### src/rtl/pipe_pkg.sv
// Shared pipeline definitions: MIPS opcode constants, hazard FSM state encoding
// and the "does this opcode read rt" decode used by load-use detection.
package pipe_pkg;

  localparam logic [5:0] OP_RTYPE = 6'b000000;
  localparam logic [5:0] OP_BEQ   = 6'b000100;
  localparam logic [5:0] OP_LW    = 6'b100011;
  localparam logic [5:0] OP_SW    = 6'b101011;

  typedef enum logic [1:0] {
    HZ_RUN      = 2'd0,
    HZ_LOADUSE  = 2'd1,
    HZ_FLUSH    = 2'd2,
    HZ_FREEZE   = 2'd3
  } hz_state_t;

  // lw writes rt rather than reading it, so it never depends on rt.
  function automatic logic uses_rt(input logic [5:0] op);
    logic r;
    case (op)
      OP_RTYPE, OP_BEQ, OP_SW: r = 1'b1;
      OP_LW:                   r = 1'b0;
      default:                 r = 1'b0;
    endcase
    return r;
  endfunction

endpackage

### src/rtl/hz_sat_counter.sv
// Saturating event counter with asynchronous active-high reset; counts one per
// cycle while inc is high and sticks at all-ones.
module hz_sat_counter #(
  parameter int CNT_W = 16
) (
  input  logic             clk,
  input  logic             reset,
  input  logic             inc,
  output logic [CNT_W-1:0] count
);

  always_ff @(posedge clk or posedge reset) begin
    if (reset) begin
      count <= '0;
    end else if (inc && (count != {CNT_W{1'b1}})) begin
      count <= count + 1'b1;
    end
  end

endmodule

### src/rtl/hazard_ctrl.sv
// Five-stage MIPS hazard controller: load-use stalls, MEM-resolved branch flushes
// and data-memory freezes. Event counters are built only with HAZARD_STATS_EN.
module hazard_ctrl
  import pipe_pkg::*;
#(
  parameter int CNT_W = 16
) (
  input  logic             clk,
  input  logic             reset,
  input  logic             id_valid,
  input  logic [5:0]       id_opcode,
  input  logic [4:0]       id_rs,
  input  logic [4:0]       id_rt,
  input  logic             ex_memread,
  input  logic [4:0]       ex_rt,
  input  logic             mem_branch_taken,
  input  logic             mem_busy,
  output logic             pc_write,
  output logic             pc_take_branch,
  output logic             ifid_write,
  output logic             ifid_flush,
  output logic             idex_bubble,
  output logic             exmem_flush,
  output logic             pipe_hold,
  output logic [1:0]       state,
  output logic [CNT_W-1:0] stall_cnt,
  output logic [CNT_W-1:0] flush_cnt,
  output logic [CNT_W-1:0] freeze_cnt
);

  hz_state_t state_q, state_d;
  logic      flush_pend_q, flush_pend_d;
  logic      lu;

  assign lu = id_valid && ex_memread && (ex_rt != 5'd0) &&
              ((ex_rt == id_rs) || (uses_rt(id_opcode) && (ex_rt == id_rt)));

  assign state = state_q;

  always_ff @(posedge clk or posedge reset) begin
    if (reset) begin
      state_q      <= HZ_RUN;
      flush_pend_q <= 1'b0;
    end else begin
      state_q      <= state_d;
      flush_pend_q <= flush_pend_d;
    end
  end

  // Strobes are Mealy: the stage registers act on them at the next edge.
  always_comb begin
    pc_write       = 1'b1;
    pc_take_branch = 1'b0;
    ifid_write     = 1'b1;
    ifid_flush     = 1'b0;
    idex_bubble    = 1'b0;
    exmem_flush    = 1'b0;
    pipe_hold      = 1'b0;
    state_d        = state_q;
    flush_pend_d   = flush_pend_q;

    case (state_q)
      HZ_RUN, HZ_LOADUSE, HZ_FLUSH: begin
        if (mem_busy) begin
          pc_write   = 1'b0;
          ifid_write = 1'b0;
          pipe_hold  = 1'b1;
          if (mem_branch_taken) flush_pend_d = 1'b1;
          state_d    = HZ_FREEZE;
        end else if (mem_branch_taken && (state_q != HZ_FLUSH)) begin
          pc_take_branch = 1'b1;
          ifid_flush     = 1'b1;
          idex_bubble    = 1'b1;
          exmem_flush    = 1'b1;
          state_d        = HZ_FLUSH;
        end else if (lu && (state_q == HZ_RUN)) begin
          // lu is masked right after a stall or a flush
          pc_write    = 1'b0;
          ifid_write  = 1'b0;
          idex_bubble = 1'b1;
          state_d     = HZ_LOADUSE;
        end else begin
          state_d = HZ_RUN;
        end
      end
      HZ_FREEZE: begin
        if (mem_busy) begin
          pc_write     = 1'b0;
          ifid_write   = 1'b0;
          pipe_hold    = 1'b1;
          flush_pend_d = flush_pend_q | mem_branch_taken;
        end else if (flush_pend_q || mem_branch_taken) begin
          pc_take_branch = 1'b1;
          ifid_flush     = 1'b1;
          idex_bubble    = 1'b1;
          exmem_flush    = 1'b1;
          flush_pend_d   = 1'b0;
          state_d        = HZ_FLUSH;
        end else if (lu) begin
          pc_write    = 1'b0;
          ifid_write  = 1'b0;
          idex_bubble = 1'b1;
          state_d     = HZ_LOADUSE;
        end else begin
          state_d = HZ_RUN;
        end
      end
      default: state_d = HZ_RUN;
    endcase

    if (reset) begin
      pc_write       = 1'b0;
      pc_take_branch = 1'b0;
      ifid_write     = 1'b0;
      ifid_flush     = 1'b0;
      idex_bubble    = 1'b0;
      exmem_flush    = 1'b0;
      pipe_hold      = 1'b0;
    end
  end

`ifdef HAZARD_STATS_EN
  logic stall_ev, flush_ev, hold_ev;

  // A flush also raises idex_bubble; only a bubble without a flush is a stall.
  assign stall_ev = idex_bubble & ~ifid_flush;
  assign flush_ev = ifid_flush;
  assign hold_ev  = pipe_hold;

  hz_sat_counter #(.CNT_W(CNT_W)) u_stall_cnt (
    .clk(clk), .reset(reset), .inc(stall_ev), .count(stall_cnt)
  );
  hz_sat_counter #(.CNT_W(CNT_W)) u_flush_cnt (
    .clk(clk), .reset(reset), .inc(flush_ev), .count(flush_cnt)
  );
  hz_sat_counter #(.CNT_W(CNT_W)) u_freeze_cnt (
    .clk(clk), .reset(reset), .inc(hold_ev), .count(freeze_cnt)
  );
`else
  assign stall_cnt  = '0;
  assign flush_cnt  = '0;
  assign freeze_cnt = '0;
`endif

endmodule
### config.mk
export PLATFORM = ihp-sg13g2
export DESIGN_NAME = hazard_ctrl
export DESIGN_NICKNAME = d
export VERILOG_FILES = /design/src/rtl/pipe_pkg.sv /design/src/rtl/hz_sat_counter.sv /design/src/rtl/hazard_ctrl.sv
export SDC_FILE = /design/constraint.sdc
export NUM_CORES = 1
export LEC_CHECK = 0
export BUFFER_PORTS_ARGS = -buffer_cell sg13g2_buf_2
export CORE_AREA = 22 22 85 88
export DETAILED_ROUTE_END_ITERATION = 10
export DIE_AREA = 0 0 107 110
export GPL_TIMING_DRIVEN = 1
export PLACE_DENSITY = 0.65
export RECOVER_POWER = 100
export REMOVE_ABC_BUFFERS = 1
export SLEW_MARGIN = 15
export SYNTH_ARGS = -nofsm -noshare
export SYNTH_HDL_FRONTEND = slang
export SYNTH_SLANG_ARGS = --single-unit
### constraint.sdc
create_clock -name clk -period 0.8 [get_ports clk]
set_input_delay 0.08 -clock clk [delete_from_list [all_inputs] [get_ports clk]]
set_output_delay 0.08 -clock clk [all_outputs]
set_load 0.02 [all_outputs]
==> impl_results.md, run 1 <==
- Routability Congestion: about 0.57
- First-pass GRT wire length: between 5 and 6 mm
- CTS root buffer: buf_2
- H-tree depth: 1
- Hold Path Depth: 3
- Number of setup violations in the final report: 7
- P&R area growth vs syn: 77.9%
- Diodes inserted: 0
- CP bufs+invs: 3
- Tmin final: 1.03 ns
- Final core utilization: 0.431
- Worst-margin pin slew: between 0.2 and 0.25 ns
- Fin nets: around 180
- Area contributors post-synth: buf_1 (38%), dfrbpq_1 (15%), xor2_1 (12%), nor2_1 (3.0%), xnor2_1 (3.0%)
- Worst-path cell chain: buf_16 -> xor2_1 -> nor4_2 -> nand3_1 -> a221oi_1 -> buf_2 -> nor3_2 -> buf_2
- Sequential-to-total area share from yosys stat: 0.150
- Yosys warnings: 1
- Crit-path leading delay family: simple AND/OR/NAND/NOR gates
- Max_cap viols: 0
- Peak Freq: 969 MHz
- Most used cell along the critical path: buf_2
- VDD IR max: 1090 µV
- Post-Syn Area: ~1000 µm²
- Average wire per standard cell: 26.9 µm
- Pins over their slew limit: 0
- Number of synthesized register bits: 3
- Reg area: 151 µm²
- Post-DP HPWL: between 3 and 4 mm
- Post-route setup slack: -0.232 ns
- CP Capture Type: output pin
- Die footprint: between 10000 and 15000 µm²
- Metal3 wire len: 1.22 mm
- CP max FO: 2
- Slowest stage cell, crit path: a221oi_1
- Tot Pwr: around 700 µW
- Die Wd: 107 µm
- Most common cell after layout, fill and taps aside: tielo
- Worst slack at placement: -0.244 ns
- GRT Total Usage: 0.0471
- Period utilization: 1.29
- Most frequent cells in the layout: tielo (48), buf_2 (25), buf_1 (16)
- Metal2 WL: between 2 and 3 mm
- Hold_buf cts: 0
- I/O Pins: 84
- Initial antenna violation count: 0
- Setup crit start kind: primary input
- Critical Path RT: a little over 0.7 ns
- Routed Wire Length: between 3 and 4 mm
- CP peak stage delay: about 0.16 ns
- IO buf count: 35
- Cts bufs inserted: 3
- Worst-path clk slew: approximately 0.03 ns
- Cell Pwr Density: around 400 nW/µm²
- Final hold violations: 0
- Fill cells: 265
- Critical path depth: 8
- Largest net degree at the start of global routing: 6
- Die Y: approximately 110 µm
- CTS tree: done
- CTS sink count: 3
- Core area: roughly 4000 µm²
- Share of cells above drive strength 1: 0.324
- Initial DRT Pass Iterations: 4
- CP arrival: 0.95 ns
- Maximum clock path buffer count: 2
- Slew headroom: 0.919
- Well Taps: 0
- Row count: 17
- Pins over their fanout limit: 0
- RSZ-0062 raised after global routing: yes
- Avg Inst Size Synth: 10.1 µm²
- Synthesized instance count: between 90 and 100
- Vias/cell: 3.90
- Later-pin clock latency in the skew report: between 0.1 and 0.15 ns
- Cell taking the most area after synthesis: buf_1
- Worst reg-to-reg path cell count: 6
- Remaining DRCs: 0
- DR WL Metal4: 122 µm
- Max Clock Skew: roughly 0.00021 ns
- Min-delay worst type: primary input to flip-flop
- Vias in the first global route: roughly 620
- Antenna viol nets, final: 0
- Iter 0 DRT Violations: 45
- Leak: about 0.16 µW
- Violated checks: setup timing
- Initial Util: 0.242
- Via count: ~580
- Post-synth top area share: 0.378
- GRT overflow: 0
- Setup Crit Path Kind: primary input to output pin
- Synth cell types: 22
- Run status: finished with violations
- Footprint of the multi-input gates: 488 µm²
layer usage:
metal / GRT usage / vias up / share of wire
Metal5: 0 / - / 0
Metal4: 0.00286 / 0 / 0.031
Metal3: 0.0532 / 24 / 0.31
Metal2: 0.143 / 232 / 0.66
Metal1: - / 321 / -
synthesized netlist by cell type:
cell type  instances
or2_1              1
or4_1              1
xor2_1             8
nor2_1             4
dfrbpq_1           3
nand3_1            3
xnor2_1            2
nor2b_1            2
nor4_1             1
or3_1              1
nor4_2             1
o21ai_1            3
nand2_1            1
nand4_1            1
nor3_1             3
inv_1              2
a221oi_1           1
buf_1             51
tielo              1
nand2b_1           3
a21o_1             1
a21oi_1            3
worst paths after layout:
path                                          startpoint  slack [ns]                        to
worst max-delay path                            id_rt[0]       -0.23                ifid_write
worst min-delay path                            mem_busy        0.15  flush_pend_q$_DFFE_PP0P_
worst max register to register      state[0]$_DFFE_PP0P_       -0.07      state[0]$_DFFE_PP0P_
worst min register to register  flush_pend_q$_DFFE_PP0P_        0.37  flush_pend_q$_DFFE_PP0P_
max in group asynchronous                          reset        0.56      state[1]$_DFFE_PP0P_
min in group asynchronous                          reset        0.22      state[0]$_DFFE_PP0P_
what timing repair did:
| item | 4_1_cts | 5_1_grt |
|---|---|---|
| setup buffers | 3 | 3 |
| endpoints found under the setup margin | 7 | 7 |
| gates cloned | 0 | 0 |
| resized for setup | 15 | 12 |
| pin swaps | 10 | 9 |
worst min-delay path: stages:
cell and delay, ns:
buf_2 0.08, a21oi_1 0.05, nor2_1 0.03
power by group:
part / total, µW / internal (µW) / switching, µW
logic: 353 / 157 / 196
clock network: 126 / 76.8 / 49.2
registers: 222 / 215 / 7.66
flip-flops by register name, summed over array words and instances (netlist names):
name / count
state: 2
flush_pend_q: 1
kinds of logic (layout without fill, tap and decap cells):
group / after synthesis / in the layout / share of synthesized area
AOI/OAI and AO/OA: 8 / 8 / 0.0835
xor gates and xnor gates: 10 / 10 / 0.148
buffers and inverters: 53 / 57 / 0.390
DFF: 3 / 3 / 0.150
other: 1 / 48 / 0.00742
and+or+nand+nor: 22 / 22 / 0.221
per-stage QoR:
stage | instance area, µm² | setup TNS (ns) | cells | hold slack, ns
global route | 1740 | -1.52 | 148 | 0.143
detailed placement | 1340 | -1.05 | 138 | 0.273
finish | 1740 | -1.24 | 148 | 0.146
global placement | 1340 | -0.761 | 138 | 0.270
CTS | 1530 | -1.14 | 145 | 0.138
floorplan | 949 | -0.799 | 93 | 0.175
layout make-up:
type | count | area share
clock buffer | 3 | 0.0156
clock inverter | 1 | 0.00313
inverter | 2 | 0.00626
multi-input combinational | 40 | 0.281
sequential | 3 | 0.0865
tie | 48 | 0.200
timing repair buffer | 51 | 0.408
Note: power is estimated with default switching activity, not from simulation.
==> run 2: changes to the inputs <==
Settings changed: MAX_ROUTING_LAYER from default to Metal4, PLACE_DENSITY 0.65 to 0.63.
Clock period 0.8 ns to 1.34 ns, I/O delays scaled along.
==> impl_results.md, run 2 (synthesized netlist as in run 1, its figures left out) <==
- GRT overflow: 0
- VDD IR max: a little under 700 µV
- Worst reg-to-reg path cell count: 4
- Metal2 WL: between 2 and 2.5 mm
- Cell Int Power: roughly 220 µW
- Postcts setup bufs: 0
- Most common cell after layout, fill and taps aside: tielo
- Period utilization: 0.868
- Routability Congestion: just under 0.7
- Tot Pwr: 353 µW
- CP arrival: roughly 1 ns
- Combinational share of power: 0.412
- Slew headroom: 0.925
- Leak: 0.172 µW
- Vias in the first global route: between 500 and 600
- Cts repair resizes: 0
- Initial Util: 0.242
- Die footprint: approximately 12000 µm²
- Hold_sp: mem_busy
- Iter 0 DRT Violations: 16
- WHS Endpoint: flush_pend_q$_DFFE_PP0P_
- Placed cells: roughly 130
- Cts bufs inserted: 3
- RSZ-0062 raised after global routing: no
- Worst slack at placement: 0.206 ns
- CTS sink count: 3
- CP Capture Type: output pin
- Core area: roughly 4000 µm²
- Largest net degree at the start of global routing: 7
- Pins over their fanout limit: 0
- I/O Pins: 84
- Number of flip-flops in the largest register: 2
- Diodes inserted: 0
- P&R area growth vs syn: 29.9%
- Well Taps: 0
- Setup TNS: 0 ns
- Number of setup violations in the final report: 0
- Later-pin clock latency in the skew report: around 0.14 ns
- Setup crit start kind: primary input
- First-pass GRT wire length: around 4.8 mm
- Cell Pwr Density: 278 nW/µm²
- CTS tree: done
- Max Clock Skew: between 0.0008 and 0.0009 ns
- Final hold violations: 0
- Critical Path RT: 1.21 ns
- Most frequent cells in the layout: tielo (48), buf_2 (28), buf_1 (10)
- Reg2reg start: state[1]$_DFFE_PP0P_
- Max_cap viols: 0
- Post-route setup slack: around 0.18 ns
- Layout Cells excl Fill: between 100 and 150
- GRT Total Usage: 0.0579
- Worst-margin pin slew: 0.189 ns
- Tmin final: roughly 1.2 ns
- Metal3 wire len: between 1 and 1.5 mm
- Via count: roughly 500
- Routed Wire Length: between 3 and 4 mm
- R2r setup slk: 0.49 ns
- Vias/cell: 3.68
- Remaining DRCs: 0
- Worst-path clk slew: ~0.03 ns
- CTS root buffer: buf_2
- Clk pwr share: 0.214
- CP max FO: 3
- Net switching power: between 100 and 150 µW
- Min-delay worst type: primary input to flip-flop
- Antenna viol nets, final: 0
- Row count: 17
- Initial antenna violation count: 0
- Post-DP HPWL: roughly 3.2 mm
- Worst reg2reg endpoint: state[0]$_DFFE_PP0P_
- Average wire per standard cell: 25.9 µm
- Hold Path Depth: 3
- Setup Crit Path Kind: primary input to output pin
- IO buf count: 35
- Reg power frac: 0.374
- Die Y: about 110 µm
- Share of cells above drive strength 1: 0.212
- Run status: finished, final reports clean
- Initial DRT Pass Iterations: 4
- Die Wd: around 110 µm
- Fin nets: between 150 and 200
- Peak Freq: between 800 and 900 MHz
- Maximum clock path buffer count: 2
- Hold_buf cts: 0
- DR WL Metal4: between 20 and 25 µm
- Switching share of power: 0.386
- H-tree depth: 1
- Pins over their slew limit: 0
## run 2: worst max-delay path by stage
stage                              to            startpoint  slack (ns)
final                        pc_write              ex_rt[0]        0.18
after global routing         pc_write              ex_rt[0]        0.06
after CTS                    pc_write              ex_rt[0]        0.21
after detailed placement     pc_write              ex_rt[0]        0.21
after global placement       pc_write              ex_rt[0]        0.21
after floorplan           exmem_flush  state[1]$_DFFE_PP0P_        0.32
## run 2: through the flow
step                hold slack, ns  instance area, µm²  utilization
floorplan                    0.229                 949            -
global placement             0.312                1270        0.313
detailed placement           0.324                1270        0.313
CTS                          0.178                1300        0.322
global route                 0.195                1270        0.314
finish                       0.179                1270        0.314
## run 2: critical path: stages
cell	delay [ns]
buf_2	0.07
xor2_1	0.10
nor4_1	0.16
nand3_1	0.13
a221oi_1	0.22
nor3_1	0.09
buf_1	0.13
## run 2: layout make-up
cell class                      count  area, µm²
Tie cell                           48        348
Fill cell                         300       2770
Sequential cell                     3        147
Clock inverter                      1       5.44
Clock buffer                        3       27.2
Multi-Input combinational cell     40        432
Inverter                            2       10.9
Timing Repair Buffer               35        299
## run 2: per-layer routing
metal / GRT usage / part of all wire
Metal3: 0.0481 / 0.30
Metal5: - / 0
Metal4: 0 / 0.0067
Metal2: 0.128 / 0.69
## run 2: power by group through the flow
stage	Sequential, µW	Clock (µW)	Combinational (µW)
after floorplan	134	0	92.1
after global routing	133	83.5	161
after detailed placement	133	0	142
final	132	75.4	145
after CTS	132	77.8	143
after global placement	133	0	141
==> run 3: changes to the inputs <==
Settings changed: BUFFER_PORTS_ARGS -buffer_cell sg13g2_buf_2 to -buffer_cell sg13g2_buf_1.
==> impl_results.md, run 3 (synthesized netlist as in run 1, its figures left out) <==
- Run status: finished, final reports clean
- VDD IR max: between 500 and 600 µV
- Worst-path clk slew: 0.03 ns
- Cts repair resizes: 0
- CP max FO: 3
- Cts bufs inserted: 3
- Post-DP HPWL: roughly 3.2 mm
- GRT overflow: 0
- Antenna viol nets, final: 0
- CP Capture Type: output pin
- Routability Congestion: 0.685
- Setup Crit Path Kind: primary input to output pin
- CTS sink count: 3
- Share of cells above drive strength 1: 0.0227
- P&R area growth vs syn: 25.2%
- CP peak stage delay: about 0.23 ns
- CTS root buffer: buf_2
- Vias in the first global route: between 500 and 600
- Iter 0 DRT Violations: 29
- Fin nets: 160
- CP arrival: approximately 1.1 ns
- IO buf count: 35
- Remaining DRCs: 0
- Die footprint: ~12000 µm²
- Number of flip-flops in the largest register: 2
- Setup TNS: 0 ns
- Cell Pwr Density: 281 nW/µm²
- Combinational share of power: 0.402
- Max Clock Skew: 0.000181 ns
- Peak Freq: 831 MHz
- Max_cap viols: 0
- Average wire per standard cell: between 20 and 30 µm
- Routed Wire Length: ~3.4 mm
- Setup crit start kind: primary input
- Reg power frac: 0.383
- Maximum clock path buffer count: 2
- Slew headroom: 0.920
- RSZ-0062 raised after global routing: no
- Core area: 4040 µm²
- Postcts setup bufs: 0
- Critical path depth: 7
- Pins over their slew limit: 0
- Initial Util: 0.242
- Well Taps: 0
- Largest net degree at the start of global routing: 7
- Initial DRT Pass Iterations: 4
- Worst-path cell chain: buf_1 -> xor2_1 -> nor4_1 -> nand3_1 -> a221oi_1 -> nor3_1 -> buf_1
- CP bufs+invs: 2
- Worst-margin pin slew: roughly 0.20 ns
- Worst reg-to-reg path cell count: 4
- Die Y: 110 µm
- Slowest stage cell, crit path: a221oi_1
- Layout Cells excl Fill: 132
- Leak: around 0.17 µW
- I/O Pins: 84
- Net switching power: ~130 µW
- Tmin final: approximately 1.2 ns
- Clk pwr share: 0.215
- Placed cells: 128
- Most frequent cells in the layout: tielo (48), buf_1 (35), xor2_1 (8)
- Pins over their fanout limit: 0
- Diodes inserted: 0
- First-pass GRT wire length: 4.66 mm
- CTS tree: done
- Die Wd: roughly 110 µm
- Hold Path Depth: 3
- Via count: about 470
- Most used cell along the critical path: buf_1
- Vias/cell: 3.59
- Period utilization: 0.898
- Number of setup violations in the final report: 0
- Critical Path RT: 1.21 ns
- Switching share of power: 0.392
- Row count: 17
- Cell Int Power: 209 µW
- Later-pin clock latency in the skew report: between 0.1 and 0.15 ns
- Min-delay worst type: primary input to flip-flop
- Most common cell after layout, fill and taps aside: tielo
- H-tree depth: 1
- Final hold violations: 0
- Crit-path leading delay family: simple AND/OR/NAND/NOR gates
- Initial antenna violation count: 0
- Hold_buf cts: 0
- GRT Total Usage: 0.0576
run 3: cell count changes in the layout (fill, tap and decap cells not counted):
| cell | change |
|---|---|
| buf_2 | -25 |
| buf_1 | +25 |
run 3: area by class of cell:
| class | count | area [µm²] |
|---|---|---|
| Fill cell | 311 | 2820 |
| Multi-Input combinational cell | 40 | 432 |
| Tie cell | 48 | 348 |
| Timing Repair Buffer | 35 | 254 |
| Sequential cell | 3 | 147 |
| Clock buffer | 3 | 27.2 |
| Inverter | 2 | 10.9 |
| Clock inverter | 1 | 5.44 |
run 3: path summary, 6_finish.rpt:
check                                          from                  endpoint  slack, ns
max in group asynchronous                     reset  flush_pend_q$_DFFE_PP0P_       1.04
min in group asynchronous                     reset      state[1]$_DFFE_PP0P_       0.28
max                                        ex_rt[0]                ifid_write       0.14
min                                        mem_busy  flush_pend_q$_DFFE_PP0P_       0.22
max reg2reg                    state[1]$_DFFE_PP0P_      state[0]$_DFFE_PP0P_       0.47
min reg2reg                flush_pend_q$_DFFE_PP0P_  flush_pend_q$_DFFE_PP0P_       0.32
run 3: layer usage:
layer   vias up  track usage  routed length, µm
Metal1      288            -                  -
Metal2      179        0.132               2290
Metal3        7       0.0449               1060
Metal4        0            0                 35
Metal5        -            -                  0
run 3: stage by stage:
stage	power, µW	setup WS, ns	hold WS (ns)	utilization	cell area [µm²]
finish	344	0.137	0.220	0.303	1220
detailed placement	265	0.155	0.320	0.298	1200
CTS	341	0.156	0.215	0.306	1240
floorplan	226	0.319	0.229	-	949
global placement	263	0.180	0.313	0.298	1200
global route	373	0.0358	0.234	0.303	1220
run 3: worst register-to-register path: stages, from the launching register on:
cell	delay, ns
dfrbpq_1	0.23
nand2_1	0.10
nand2b_1	0.10
a221oi_1	0.21
or2_1	0.12
run 3: power by group through the flow:
| stage | clock (µW) | sequential (µW) | combinational, µW |
|---|---|---|---|
| floorplan | 0 | 134 | 92.1 |
| global placement | 0 | 132 | 130 |
| detailed placement | 0 | 133 | 132 |
| CTS | 76.7 | 132 | 132 |
| global route | 86.2 | 133 | 154 |
| finish | 74.0 | 132 | 138 |
